### config.mk
export PLATFORM = ihp-sg13g2
export DESIGN_NAME = edlo_regfile
export DESIGN_NICKNAME = d
export VERILOG_FILES = /design/src/rtl/edlo_regfile.sv
export SDC_FILE = /design/constraint.sdc
export NUM_CORES = 1
export LEC_CHECK = 0
export ABC_CLOCK_PERIOD_IN_PS = 2040
export BUFFER_PORTS_ARGS = -buffer_cell sg13g2_buf_2
export CORE_AREA = 20 20 83 86
export CTS_BUF_LIST = sg13g2_buf_2
export DETAILED_ROUTE_END_ITERATION = 10
export DIE_AREA = 0 0 103 106
export GPL_TIMING_DRIVEN = 0
export SLEW_MARGIN = 20
export SYNTH_ARGS = -nofsm -noshare
export SYNTH_HDL_FRONTEND = slang
export SYNTH_SLANG_ARGS = --single-unit
export TNS_END_PERCENT = 50
### constraint.sdc
create_clock -name clk -period 2.04 [get_ports clk]
set_input_delay 0.204 -clock clk [delete_from_list [all_inputs] [get_ports clk]]
set_output_delay 0.204 -clock clk [all_outputs]
set_load 0.01 [all_outputs]
### src/rtl/edlo_regfile.sv
// ---------------------------------------------------------------------------
// edlo_regfile
//   DEPTH x WIDTH register file with an explicit write strobe, an optional
//   auto-incrementing write pointer, and a synchronous clear. It has two
//   registered read ports with write-first bypass, a sticky address-error
//   flag, and a flat combinational dump of every entry.
//
// Parameters
//   WIDTH  : bits per entry (>= 1)
//   DEPTH  : number of entries (2..256)
//   ADDR_W : address width; DEPTH <= 2**ADDR_W
//
// Ports
//   clk        : clock; all state updates on the rising edge
//   rst_n      : synchronous active-low reset; highest priority
//   clr        : synchronous clear of entries, pointer, err and read data
//   wr_en      : write strobe
//   auto_inc   : 1 = write to the internal pointer; 0 = write to wr_addr
//   ptr_load   : load the pointer from wr_addr (the write also goes to wr_addr)
//   wr_addr    : explicit write address / pointer load value
//   wr_data    : write data
//   rd_addr_a  : read port A address
//   rd_addr_b  : read port B address
//   rd_data_a  : registered read data, port A (1-cycle latency)
//   rd_data_b  : registered read data, port B (1-cycle latency)
//   ptr        : current write pointer
//   err        : sticky out-of-range access flag
//   mem_flat   : all entries; entry i sits at [i*WIDTH +: WIDTH]
// ---------------------------------------------------------------------------
module edlo_regfile #(
  parameter int WIDTH  = 2,
  parameter int DEPTH  = 4,
  parameter int ADDR_W = 2
) (
  input  logic                   clk,
  input  logic                   rst_n,
  input  logic                   clr,
  input  logic                   wr_en,
  input  logic                   auto_inc,
  input  logic                   ptr_load,
  input  logic [ADDR_W-1:0]      wr_addr,
  input  logic [WIDTH-1:0]       wr_data,
  input  logic [ADDR_W-1:0]      rd_addr_a,
  input  logic [ADDR_W-1:0]      rd_addr_b,
  output logic [WIDTH-1:0]       rd_data_a,
  output logic [WIDTH-1:0]       rd_data_b,
  output logic [ADDR_W-1:0]      ptr,
  output logic                   err,
  output logic [WIDTH*DEPTH-1:0] mem_flat
);

  typedef logic [WIDTH-1:0]  word_t;
  typedef logic [ADDR_W-1:0] addr_t;

  word_t mem_q [DEPTH];
  word_t mem_d [DEPTH];
  addr_t ptr_q, ptr_d;
  logic  err_q, err_d;
  word_t rd_a_q, rd_a_d;
  word_t rd_b_q, rd_b_d;

  addr_t ea;       // effective write address
  logic  wr_fire;  // a write actually lands in an entry this cycle

  // When DEPTH == 2**ADDR_W this is always true and err can never set.
  function automatic logic in_range(input addr_t a);
    return 32'(a) < DEPTH;
  endfunction

  always_comb begin
    // NOTE: every variable gets a hold/default value first so that no path
    // through the block leaves it unassigned, which would infer a latch.
    mem_d  = mem_q;
    ptr_d  = ptr_q;
    err_d  = err_q;
    rd_a_d = rd_a_q;
    rd_b_d = rd_b_q;

    // A pointer load redirects this cycle's write to wr_addr as well.
    ea      = ptr_load ? wr_addr : (auto_inc ? ptr_q : wr_addr);
    wr_fire = wr_en && in_range(ea);

    if (clr) begin
      // Clear drops any concurrent write and wins over any error source.
      for (int i = 0; i < DEPTH; i++) mem_d[i] = '0;
      ptr_d  = '0;
      err_d  = 1'b0;
      rd_a_d = '0;
      rd_b_d = '0;
    end else begin
      if (wr_en && !in_range(ea))       err_d = 1'b1;
      if (ptr_load && !in_range(wr_addr)) err_d = 1'b1;
      if (!in_range(rd_addr_a))         err_d = 1'b1;
      if (!in_range(rd_addr_b))         err_d = 1'b1;

      // Reads: write-first bypass, otherwise the stored entry. An
      // out-of-range address matches no entry and reads as zero.
      rd_a_d = '0;
      rd_b_d = '0;
      if (wr_fire && rd_addr_a == ea) begin
        rd_a_d = wr_data;
      end else begin
        for (int i = 0; i < DEPTH; i++)
          if (32'(rd_addr_a) == i) rd_a_d = mem_q[i];
      end
      if (wr_fire && rd_addr_b == ea) begin
        rd_b_d = wr_data;
      end else begin
        for (int i = 0; i < DEPTH; i++)
          if (32'(rd_addr_b) == i) rd_b_d = mem_q[i];
      end

      for (int i = 0; i < DEPTH; i++)
        if (wr_fire && 32'(ea) == i) mem_d[i] = wr_data;

      // The pointer advances even when the write itself was out of range.
      if (ptr_load) begin
        ptr_d = (wr_en && auto_inc) ? wr_addr + addr_t'(1) : wr_addr;
      end else if (wr_en && auto_inc) begin
        ptr_d = (32'(ptr_q) >= DEPTH - 1) ? '0 : ptr_q + addr_t'(1);
      end
    end
  end

  always_ff @(posedge clk) begin
    if (!rst_n) begin
      // NOTE: the entries are architecturally visible through mem_flat and
      // must read as zero after reset, so the array is reset like any flop.
      for (int i = 0; i < DEPTH; i++) mem_q[i] <= '0;
      ptr_q  <= '0;
      err_q  <= 1'b0;
      rd_a_q <= '0;
      rd_b_q <= '0;
    end else begin
      // NOTE: non-blocking assignments so every flop samples the values of
      // the previous cycle regardless of statement order.
      for (int i = 0; i < DEPTH; i++) mem_q[i] <= mem_d[i];
      ptr_q  <= ptr_d;
      err_q  <= err_d;
      rd_a_q <= rd_a_d;
      rd_b_q <= rd_b_d;
    end
  end

  always_comb begin
    mem_flat = '0;
    for (int i = 0; i < DEPTH; i++) mem_flat[i*WIDTH +: WIDTH] = mem_q[i];
  end

  assign rd_data_a = rd_a_q;
  assign rd_data_b = rd_b_q;
  assign ptr       = ptr_q;
  assign err       = err_q;

endmodule

After elaboration in Yosys (flattened, before gate mapping):

Cells that the tools add are included.

* bits in registers: 14
* bits of input ports: 14
* output and inout port bits: 15
* logic and storage cells: 50

* add/subtract/negate cells: 2
* order comparisons: 1
* equality and inequality tests: 11
* mux-type cells: 16
* bitwise operators: 1
* reductions and logical operators: 12

Operators by type and width (number)
* 2-to-1 mux 2 bit: 16
* == test 2 bit (second input constant): 6
* logical AND 1 bit: 7
* == test 2 x 1 -> 1 bit (second input constant): 3
* logical NOT 2 bit: 3
* adder 2 x 1 -> 2 bit (second input constant): 2
* == test 2 bit: 2
* >= comparator 2 bit (second input constant): 1
* nonzero test 2 bit: 1
* OR reduction 2 bit: 1
* inverter 1 bit: 1

Depth between registers and ports, before layout:

Gate-level depths: netlist of run 1.

* word-level depth: 6
* mapped depth: 6
* gate-level depth less buffers: 5

Worst setup path before layout of run 1:

OpenSTA, ideal clock, no wires.

* path type: in2reg
* start point: in ptr_load
* end point: reg mem_q, in the netlist mem_flat[5]
* arrival time: 0.912 ns
* data required time: 1.923 ns
* path slack: 1.011 ns
* cell stages on the path: 5
* path through: nand2b_2 -> mux2_2 -> nand4_1 -> mux2_1 -> and2_1

* word-level cells in the longest chain between the ends: 3

Ends and longest elaborated chain
* from (decl): RTL line 40 `input logic ptr_load,`
* 2-to-1 mux 2 bit: RTL line 80 `ea = ptr_load ? wr_addr : (auto_inc ? ptr_q : wr_addr);`
* == test 2 bit: RTL line 114 `if (wr_fire && 32'(ea) == i) mem_d[i] = wr_data;`
* logical AND 1 bit: RTL line 114
* to (decl): RTL line 55 `word_t mem_q [DEPTH];`

No other way between the ends.
A chain may end at the register's enable or synchronous reset.

Final worst setup path of run 1:

Ends and elaborated chain as after synthesis.

==> flow_summary_export.csv, run 1 <==
group,metric,value,unit
run_status,status,"completed",
worst_setup_path,end_kind,"flip-flop",
synth,synth_seq_area_share,43.5,%
clock_network,holdBufCountCts,0,
grt,grt_max_degree,9,
synth,netlist.area_leader.share,43.5,%
routing,ant_nets,0,
worst_setup_path,max_stage_delay,0.22,ns
die,chipWidth,103,um
power_and_ir_drop,vdd_drop_max,0.00142,V
synth,synth_area_leaders,"dfrbpq_1, mux2_1, mux4_1, and2_1, xnor2_1",
synth,synth_top_area_cell,"dfrbpq_1",
worst_setup_path,path_class,"in2reg",
timing,fmax,0.950,GHz
grt,grt_pass1_wl,4890,um
timing,setup_viol,0,
min_path,hold_path_class,"in2reg",
die,pin_count,29,
synth,netlist-cell-type-count,19,
die,core,3770,um^2
timing,drv_fanout,0,
flow_run,maxCapViolCount,0,
timing,tightest_slew,0.217,ns
grt,antenna_found_initial,0,
die,die_area,10900,um^2
timing,min_period,1.05,ns
grt,overflow,0,
routing,vias_per_cell,5.43,
timing,tns,0,ns
clock_network,clk_pin_slew,0.07,ns
routing,drt_iter0_drc,46,
grt,first_global_vias,731,
clock_network,cts_resized,0,
timing,relSlewSlack,91.3,%
worst_setup_path,critPathSlowestCell,"nand4_1",
timing,slew_violations,0,
synth,yosys_warnings,1,
timing,final_hold_viol_count,0,
timing,fin_worst_skew,0.000536,ns
placed_design,pre_cts_slack,0.808,ns
worst_setup_path,path_cells,"buf_2 > nand2b_2 > mux2_2 > nand4_1 > mux2_1 > and2_1",
synth,synthesis.area,1570,um^2
routing,wirelength,3110,um
synth,syn_area_per_cell,19.7,um^2
final_layout,fin_nets,140,
clock_network,numCtsBuffers,3,
final_layout,n_fill_cell,221,
die,num_tap_cells,0,
routing,vias,673,
clock_network,cts_tree,"done",
clock_network,insertion_delay,0.17,ns
placed_design,hpwl,2650,um
worst_setup_path,cp-start-kind,"input port",
worst_setup_path,cp_max_fo,5,
clock_network,clock-sinks,14,
routing,wl_per_cell,25.1,um
routing,drc_errors,0,
power_and_ir_drop,p_per_area,273,nW/um^2
final_layout,area_growth,23.6,%
final_layout,drive_above_1_share,27.4,%
timing,rsz0062_at_grt,"no",
die,start_util,41.7,%
die,num_rows,16,
timing,timing.final.crit_share,51.6,%
synth,syn_inst,80,
grt,gr-usage-all-layers,4.21,%
timing,setup_slack,0.988,ns
worst_setup_path,required,2.10,ns
final_layout,antenna_cells,0,
placed_design,numPortBuffers,26,
synth,ys_ff_latch,14,
power_and_ir_drop,p_leak,0.125,uW
clock_network,htreeDepth,1,
placed_design,gp_congestion,0.532,
die,fp.dieH,106,um
clock_network,clock_path_buffers,2,
clock_network,post-cts-setup-buffers,0,
clock_network,root_buffer,"buf_2",
routing,first_pass_iters,2,
worst_setup_path,cp_data_arrival_time,1.11,ns
==> state kept, by name (all words and copies together) (netlist names) <==
signal / cells
mem_flat: 8
ptr: 2
rd_data_a: 2
rd_data_b: 2
==> worst max-delay path: cells and delay by family <==
kind / cells / cell delay [ns]
simple gates: 3 / 0.44
buf+inv: 1 / 0.08
mux: 2 / 0.37
==> per-layer routing <==
layer	global-route usage, %	vias up	wire length, um
Metal1	-	367	-
Metal2	11.1	304	1710
Metal3	6.42	2	1390
Metal4	0	0	5
Metal5	0	-	0
==> cell usage in the layout (no fill, tap or decap), types with 2 or more instances in the layout <==
cell type,instances
and2_1,16
mux2_1,12
mux2_2,3
inv_1,2
xnor2_1,7
dfrbpq_1,14
buf_2,29
nand2_1,4
tiehi,14
nand4_1,2
buf_1,5
nand3_1,5
mux4_1,4
==> cell families after synthesis <==
kind of cell              count (synthesis)  synth area share [%]
muxes                                    19                  27.3
and+or+nand+nor                          32                  19.1
AOI/OAI and AO/OA                         1                 0.576
DFF                                      14                  43.5
other                                     2                 0.922
xor gates and xnor gates                  7                  6.45
buffers and inverters                     5                  2.07
==> layout make-up <==
type,instances,area (um^2),area share [%]
plain buffers,3,21.8,1.12
clock buffers,3,27.2,1.40
inverters,2,10.9,0.559
multi-input cells,59,842,43.2
flip-flops and latches,14,686,35.2
tie cells,15,109,5.59
repair buffers,28,250,12.9
==> per-stage QoR <==
step                cell area, um^2  utilization, %  hold slack, ns  power, uW  std cells
global placement               1910            50.5           0.413        456        119
floorplan                      1670               -           0.354        433         93
CTS                            1950            51.6           0.281        535        124
detailed placement             1920            50.9           0.409        459        121
global route                   1950            51.6           0.285        551        124
finish                         1950            51.6           0.284        531        124
==> cell usage after synthesis <==
library cell and count:
mux4_1 4, or2_2 1, nand4_1 2, inv_1 2, tiehi 1, nand2b_2 1
and2_1 16, mux2_2 3, xnor2_1 7, nand3b_1 1, or3_1 1, tielo 1
nor2b_1 1, mux2_1 12, dfrbpq_1 14, o21ai_1 1, buf_1 3, nand3_1 5
nand2_1 4
==> final timing paths <==
path               startpoint           to  slack [ns]  depth (start not counted)
setup / recovery     ptr_load  mem_flat[5]        0.99                          6
setup reg to reg       ptr[0]  mem_flat[2]        1.07                          4
hold reg to reg   mem_flat[6]  mem_flat[6]        0.43                          2
hold / removal       ptr_load       ptr[1]        0.28                          3
==> power breakdown <==
group / total [uW] / switching (uW) / internal [uW]
Clock: 79.9 / 50.2 / 29.6
Combinational: 73.9 / 32.8 / 41.0
Sequential: 377 / 2.96 / 374
Total: 531 / 86.0 / 445
No activity file was read; power rests on OpenSTA's default activity.
==> inputs of run 2 (changes only) <==
ABC_CLOCK_PERIOD_IN_PS = 900   (was 2040)
PLACE_DENSITY = 0.67   (was default)
clock period = 0.9 ns   (was 2.04 ns; I/O delays follow)
==> run 2 against run 1 <==
Effect of this change: the flow now finishes with violations (negative setup slack); worst hold slack got worse by 0.12 ns; register-to-register slack got worse by 1.1 ns; die area did not move; utilization rose by 1.7 points; clock power rose by 150%; total power rose by 130%; via count fell by 2.7%; sequential power rose by 130%; non-clock buffer count rose by 8; cell count rose by 6.5%; critical path type is now reg2reg; critical endpoint is now rd_data_a[1].
==> flow_summary_export.csv, run 2 (synthesized netlist as in run 1, its figures left out) <==
group,metric,value,unit
run_status,status,"complete, but fails checks",
run_status,violations,"negative setup slack",
routing,wl_metal2,1760,um
worst_setup_path,regToRegEndpoint,"rd_data_a[1]",
die,core,3770,um^2
power_and_ir_drop,vdd_drop_max,0.00259,V
clock_network,root_buffer,"buf_2",
min_path,hold_path_class,"in2reg",
timing,relSlewSlack,90.9,%
routing,wl_metal4,42,um
clock_network,insertion_delay,0.18,ns
routing,ant_nets,0,
routing,first_pass_iters,4,
worst_setup_path,path_delay_family,"multiplexers",
timing,tns,-0.144,ns
worst_setup_path,crit_cells,4,
grt,overflow,0,
timing,min_period,0.940,ns
die,fp.dieH,106,um
clock_network,numCtsBuffers,3,
timing,final_hold_viol_count,0,
die,chipWidth,103,um
worst_setup_path,path_class,"reg2reg",
die,num_rows,16,
final_layout,drive_above_1_share,28.8,%
worst_setup_path,cp-start-kind,"flip-flop",
final_layout,n_fill_cell,234,
final_layout,largest_reg_flops,8,
final_layout,antenna_cells,0,
timing,setup_slack,-0.0402,ns
final_layout,layout_common_cells,"buf_2, and2_1, tiehi",
timing,timing.final.crit_share,104,%
timing,drv_fanout,0,
routing,metal3_length,1360,um
flow_run,maxCapViolCount,0,
timing,setup_viol,8,
timing,rsz0062_at_grt,"yes",
final_layout,area_growth,27.8,%
placed_design,postPlaceCellArea,1920,um^2
final_layout,mostFrequentLayoutCell,"buf_2",
worst_setup_path,end_kind,"flip-flop",
grt,grt_pass1_wl,4740,um
clock_network,clk_pin_slew,0.08,ns
worst_setup_path,path_cells,"mux2_2 > xnor2_1 > nand3_1 > mux2_1",
worst_setup_path,reg2reg_setup_slack,-0.04,ns
routing,vias_per_cell,4.96,
routing,wl_per_cell,23.9,um
placed_design,hpwl,2650,um
grt,first_global_vias,707,
clock_network,holdBufCountCts,0,
worst_setup_path,crit_path_end,"rd_data_a[1]",
die,num_tap_cells,0,
routing,wirelength,3160,um
routing,drt_iter0_drc,38,
worst_setup_path,critPathSlowestCell,"dfrbpq_2",
timing,tightest_slew,0.229,ns
final_layout,fin_nets,148,
clock_network,cts_tree,"done",
final_layout,multiInputGateArea,842,um^2
worst_setup_path,cp_max_fo,5,
placed_design,gp_congestion,0.534,
worst_setup_path,max_stage_delay,0.21,ns
clock_network,htreeDepth,1,
timing,fin_worst_skew,0.000885,ns
final_layout,seq_area,689,um^2
grt,grt_max_degree,9,
power_and_ir_drop,p_leak,0.115,uW
worst_setup_path,reg2reg_depth,4,
timing,slew_violations,0,
power_and_ir_drop,p_per_area,609,nW/um^2
grt,antenna_found_initial,0,
worst_setup_path,cp_data_arrival_time,1.01,ns
worst_setup_path,r2r_start,"ptr[0]",
final_layout,final_area,2010,um^2
die,start_util,41.7,%
min_path,holdPathStages,3,
worst_setup_path,crit_start,"ptr[0]",
placed_design,numPortBuffers,26,
worst_setup_path,required,0.97,ns
die,pin_count,29,
clock_network,clock_path_buffers,2,
routing,drc_errors,0,
timing,fmax,1.06,GHz
worst_setup_path,path_buf_inv,0,
die,die_area,10900,um^2
grt,gr-usage-all-layers,4.14,%
routing,vias,655,
clock_network,clock-sinks,14,
run 2: cell count changes in the layout (fill, tap and decap cells not counted), sizes merged:
cell / change
buf: +8
run 2: worst min-delay path by stage:
stage	start	to	slack (ns)
final	ptr_load	ptr[1]	0.16
after global routing	ptr_load	ptr[1]	0.17
after CTS	ptr_load	ptr[1]	0.16
after detailed placement	rd_data_a[0]	rd_data_a[0]	0.32
after global placement	rd_data_a[0]	rd_data_a[0]	0.32
after floorplan	ptr_load	ptr[1]	0.24
run 2: area by class of cell:
class / instances / area share (%)
Multi-Input combinational cell: 59 / 41.8
Tie cell: 15 / 5.41
Inverter: 2 / 0.541
Sequential cell: 14 / 34.3
Timing Repair Buffer: 36 / 15.5
Clock buffer: 3 / 1.35
Buffer: 3 / 1.08
run 2: power by group:
group          switching (uW)  total [uW]  internal (uW)
combinational            77.2         177           99.4
clock                     129         197           67.6
sequential               5.28         853            847
run 2: per-stage QoR:
stage | worst slack (ns) | cells | util, % | total power, uW | hold WS (ns)
floorplan | -0.00383 | 93 | - | 980 | 0.240
global placement | -0.172 | 119 | 50.5 | 1030 | 0.321
detailed placement | -0.204 | 121 | 50.9 | 1040 | 0.321
CTS | -0.0394 | 130 | 52.9 | 1230 | 0.162
global route | -0.0987 | 132 | 53.3 | 1270 | 0.173
finish | -0.0402 | 132 | 53.3 | 1230 | 0.160
run 2: per-layer routing:
layer	GRT usage, %	vias up	share of wire (%)
Metal1	-	383	-
Metal2	10.7	262	56
Metal3	6.48	10	43
Metal4	0	0	1.3
Metal5	0	-	0
run 2: what timing repair did:
action,in CTS,in global routing
setup buffers,6,2
resized for setup,2,0
setup endpoints to repair,12,13
hold endpoints to repair,0,0
pin swaps,5,2
run 2: worst reg2reg max path, delay by kind of cell, from the launching register on:
family / cells / stage delay [ns]
multiplexers: 2 / 0.34
flip-flops: 1 / 0.21
AND/OR/NAND/NOR: 1 / 0.18
XOR/XNOR: 1 / 0.10
==> inputs of run 3 (changes only) <==
CELL_PAD_IN_SITES_DETAIL_PLACEMENT = 2   (was default)
CELL_PAD_IN_SITES_GLOBAL_PLACEMENT = 2   (was default)
CORE_AREA = default   (was 20 20 83 86)
CORE_MARGIN = 20   (was default)
CORE_UTILIZATION = 32   (was default)
DIE_AREA = default   (was 0 0 103 106)
PLACE_DENSITY = default   (was 0.67)
PLACE_DENSITY_LB_ADDON = 0.1   (was default)
==> run 3 against run 2 <==
Effect of this change: first-iteration DRC count shrank 21%; critical path depth unchanged; global-route usage barely moved; the flow still finishes with violations (negative setup slack); critical path type unchanged; via count rose by 1.7%.
==> flow_summary_export.csv, run 3 (synthesized netlist as in run 1, its figures left out) <==
group,metric,value,unit
die,pin_count,29,
final_layout,final_util,44.3,%
worst_setup_path,cp-start-kind,"flip-flop",
power_and_ir_drop,p_per_area,614,nW/um^2
timing,tightest_slew,0.241,ns
routing,wl_metal4,9,um
timing,relSlewSlack,90.4,%
power_and_ir_drop,seqPwrFrac,70.2,%
routing,highest_layer,"Metal4",
run_status,status,"complete, but fails checks",
routing,wirelength,3390,um
clock_network,holdBufCountCts,0,
routing,first_pass_iters,4,
worst_setup_path,required,0.96,ns
worst_setup_path,regToRegEndpoint,"mem_flat[3]",
timing,min_period,0.926,ns
timing,timing.final.crit_share,103,%
die,num_tap_cells,0,
routing,drc_errors,0,
power_and_ir_drop,comb_power_share,14.4,%
placed_design,hpwl,2890,um
clock_network,insertion_delay,0.18,ns
final_layout,area_growth,25.9,%
die,fp.dieH,110,um
routing,metal3_length,1550,um
power_and_ir_drop,power.share.switching,16.8,%
timing,setup_viol,8,
timing,rsz0062_at_grt,"yes",
timing,drv_fanout,0,
clock_network,clock_path_buffers,2,
grt,grt_pass1_wl,5460,um
routing,drt_iter0_drc,30,
min_path,min_to,"ptr[1]",
power_and_ir_drop,vdd_drop_max,0.0105,V
die,core,4470,um^2
power_and_ir_drop,p_sw,205,uW
routing,wl_per_cell,26.5,um
final_layout,stdcell_count,128,
final_layout,fin_nets,144,
power_and_ir_drop,pwr-share-clk,15.4,%
routing,wl_metal2,1830,um
final_layout,layout_common_cells,"buf_2, and2_1, tiehi",
routing,vias_per_cell,5.20,
placed_design,numPlacedInstances,121,
final_layout,antenna_cells,0,
grt,grt_max_degree,9,
grt,gr-usage-all-layers,4.12,%
grt,overflow,0,
die,chipWidth,110,um
grt,antenna_found_initial,0,
placed_design,gp_congestion,0.490,
final_layout,drive_above_1_share,29.7,%
placed_design,numPortBuffers,26,
timing,fmax,1.08,GHz
timing,final_hold_viol_count,0,
die,start_util,35.2,%
power_and_ir_drop,p_int,1010,uW
worst_setup_path,path_cells,"mux2_2 > nand4_1 > mux2_1 > and2_1",
worst_setup_path,end_kind,"flip-flop",
die,num_rows,17,
worst_setup_path,critPathSlowestCell,"dfrbpq_2",
clock_network,numCtsBuffers,3,
flow_run,maxCapViolCount,0,
worst_setup_path,path_class,"reg2reg",
worst_setup_path,cp_max_fo,5,
worst_setup_path,reg2reg_depth,4,
min_path,holdPathStages,3,
timing,fin_worst_skew,0.00860,ns
worst_setup_path,r2r_start,"ptr[0]",
routing,ant_nets,0,
clock_network,htreeDepth,1,
clock_network,clk_pin_slew,0.08,ns
final_layout,largest_reg_flops,8,
clock_network,clock-sinks,14,
worst_setup_path,max_stage_delay,0.21,ns
timing,setup_slack,-0.0256,ns
min_path,hold_path_class,"in2reg",
worst_setup_path,reg2reg_setup_slack,-0.03,ns
routing,vias,666,
clock_network,cts_tree,"done",
min_path,min-delay-start,"ptr_load",
worst_setup_path,cp_data_arrival_time,0.99,ns
timing,slew_violations,0,
clock_network,root_buffer,"buf_2",
power_and_ir_drop,p_leak,0.161,uW
final_layout,mostFrequentLayoutCell,"buf_2",
run_status,violations,"negative setup slack",
grt,first_global_vias,778,
die,die_area,12100,um^2
run 3: cell types whose count changed in the layout (fill, tap and decap cells not counted), sizes merged:
cell  delta
buf      -4
run 3: metrics by stage:
step	setup slack, ns	area (um^2)	hold WS, ns	total power (uW)	setup TNS (ns)
finish	-0.0256	1980	0.163	1220	-0.0856
global route	-0.0752	1980	0.172	1260	-0.722
CTS	-0.0474	1970	0.155	1230	-0.221
detailed placement	-0.212	1920	0.320	1040	-2.21
global placement	-0.198	1910	0.321	1040	-1.95
floorplan	-0.00383	1670	0.240	980	-0.0149
run 3: how the worst max path moves through the flow:
stage                         from      endpoint  slack (ns)  depth (start not counted)
after floorplan           ptr_load   mem_flat[2]      -0.004                          5
after global placement    ptr_load   mem_flat[3]       -0.20                          6
after detailed placement  ptr_load   mem_flat[5]       -0.21                          6
after CTS                   ptr[1]   mem_flat[5]       -0.05                          4
after global routing        ptr[0]  rd_data_b[1]       -0.08                          4
final                       ptr[0]   mem_flat[3]       -0.03                          4
run 3: area by class of cell:
class / instances / area (um^2)
Buffer: 3 / 21.8
Clock buffer: 3 / 27.2
Fill cell: 300 / 2490
Inverter: 2 / 10.9
Multi-Input combinational cell: 59 / 842
Sequential cell: 14 / 689
Tie cell: 15 / 109
Timing Repair Buffer: 32 / 283
run 3: layer usage:
metal / vias up / track usage (%)
Metal5: - / 0
Metal4: 0 / 0
Metal3: 4 / 6.47
Metal2: 291 / 10.5
Metal1: 371 / -
run 3: what timing repair did:
action / CTS / global route
setup endpoints to repair: 12 / 13
pin swaps: 3 / 4
endpoints found under the hold margin: 0 / 0
setup buffers: 3 / 1
gates resized for setup: 2 / 1
run 3: power by group through the flow:
stage / combinational, uW / sequential [uW] / clock [uW]
2_1_floorplan: 106 / 874 / 0
3_3_place_gp: 164 / 873 / 0
3_5_place_dp: 170 / 874 / 0
4_1_cts: 174 / 853 / 203
5_1_grt: 193 / 852 / 218
6_report: 175 / 855 / 188
run 3: worst max-delay path, delay by kind of cell, from the launching register on:
| kind | cells | cell delay, ns |
|---|---|---|
| mux | 2 | 0.33 |
| simple gates | 2 | 0.27 |
| flops | 1 | 0.21 |
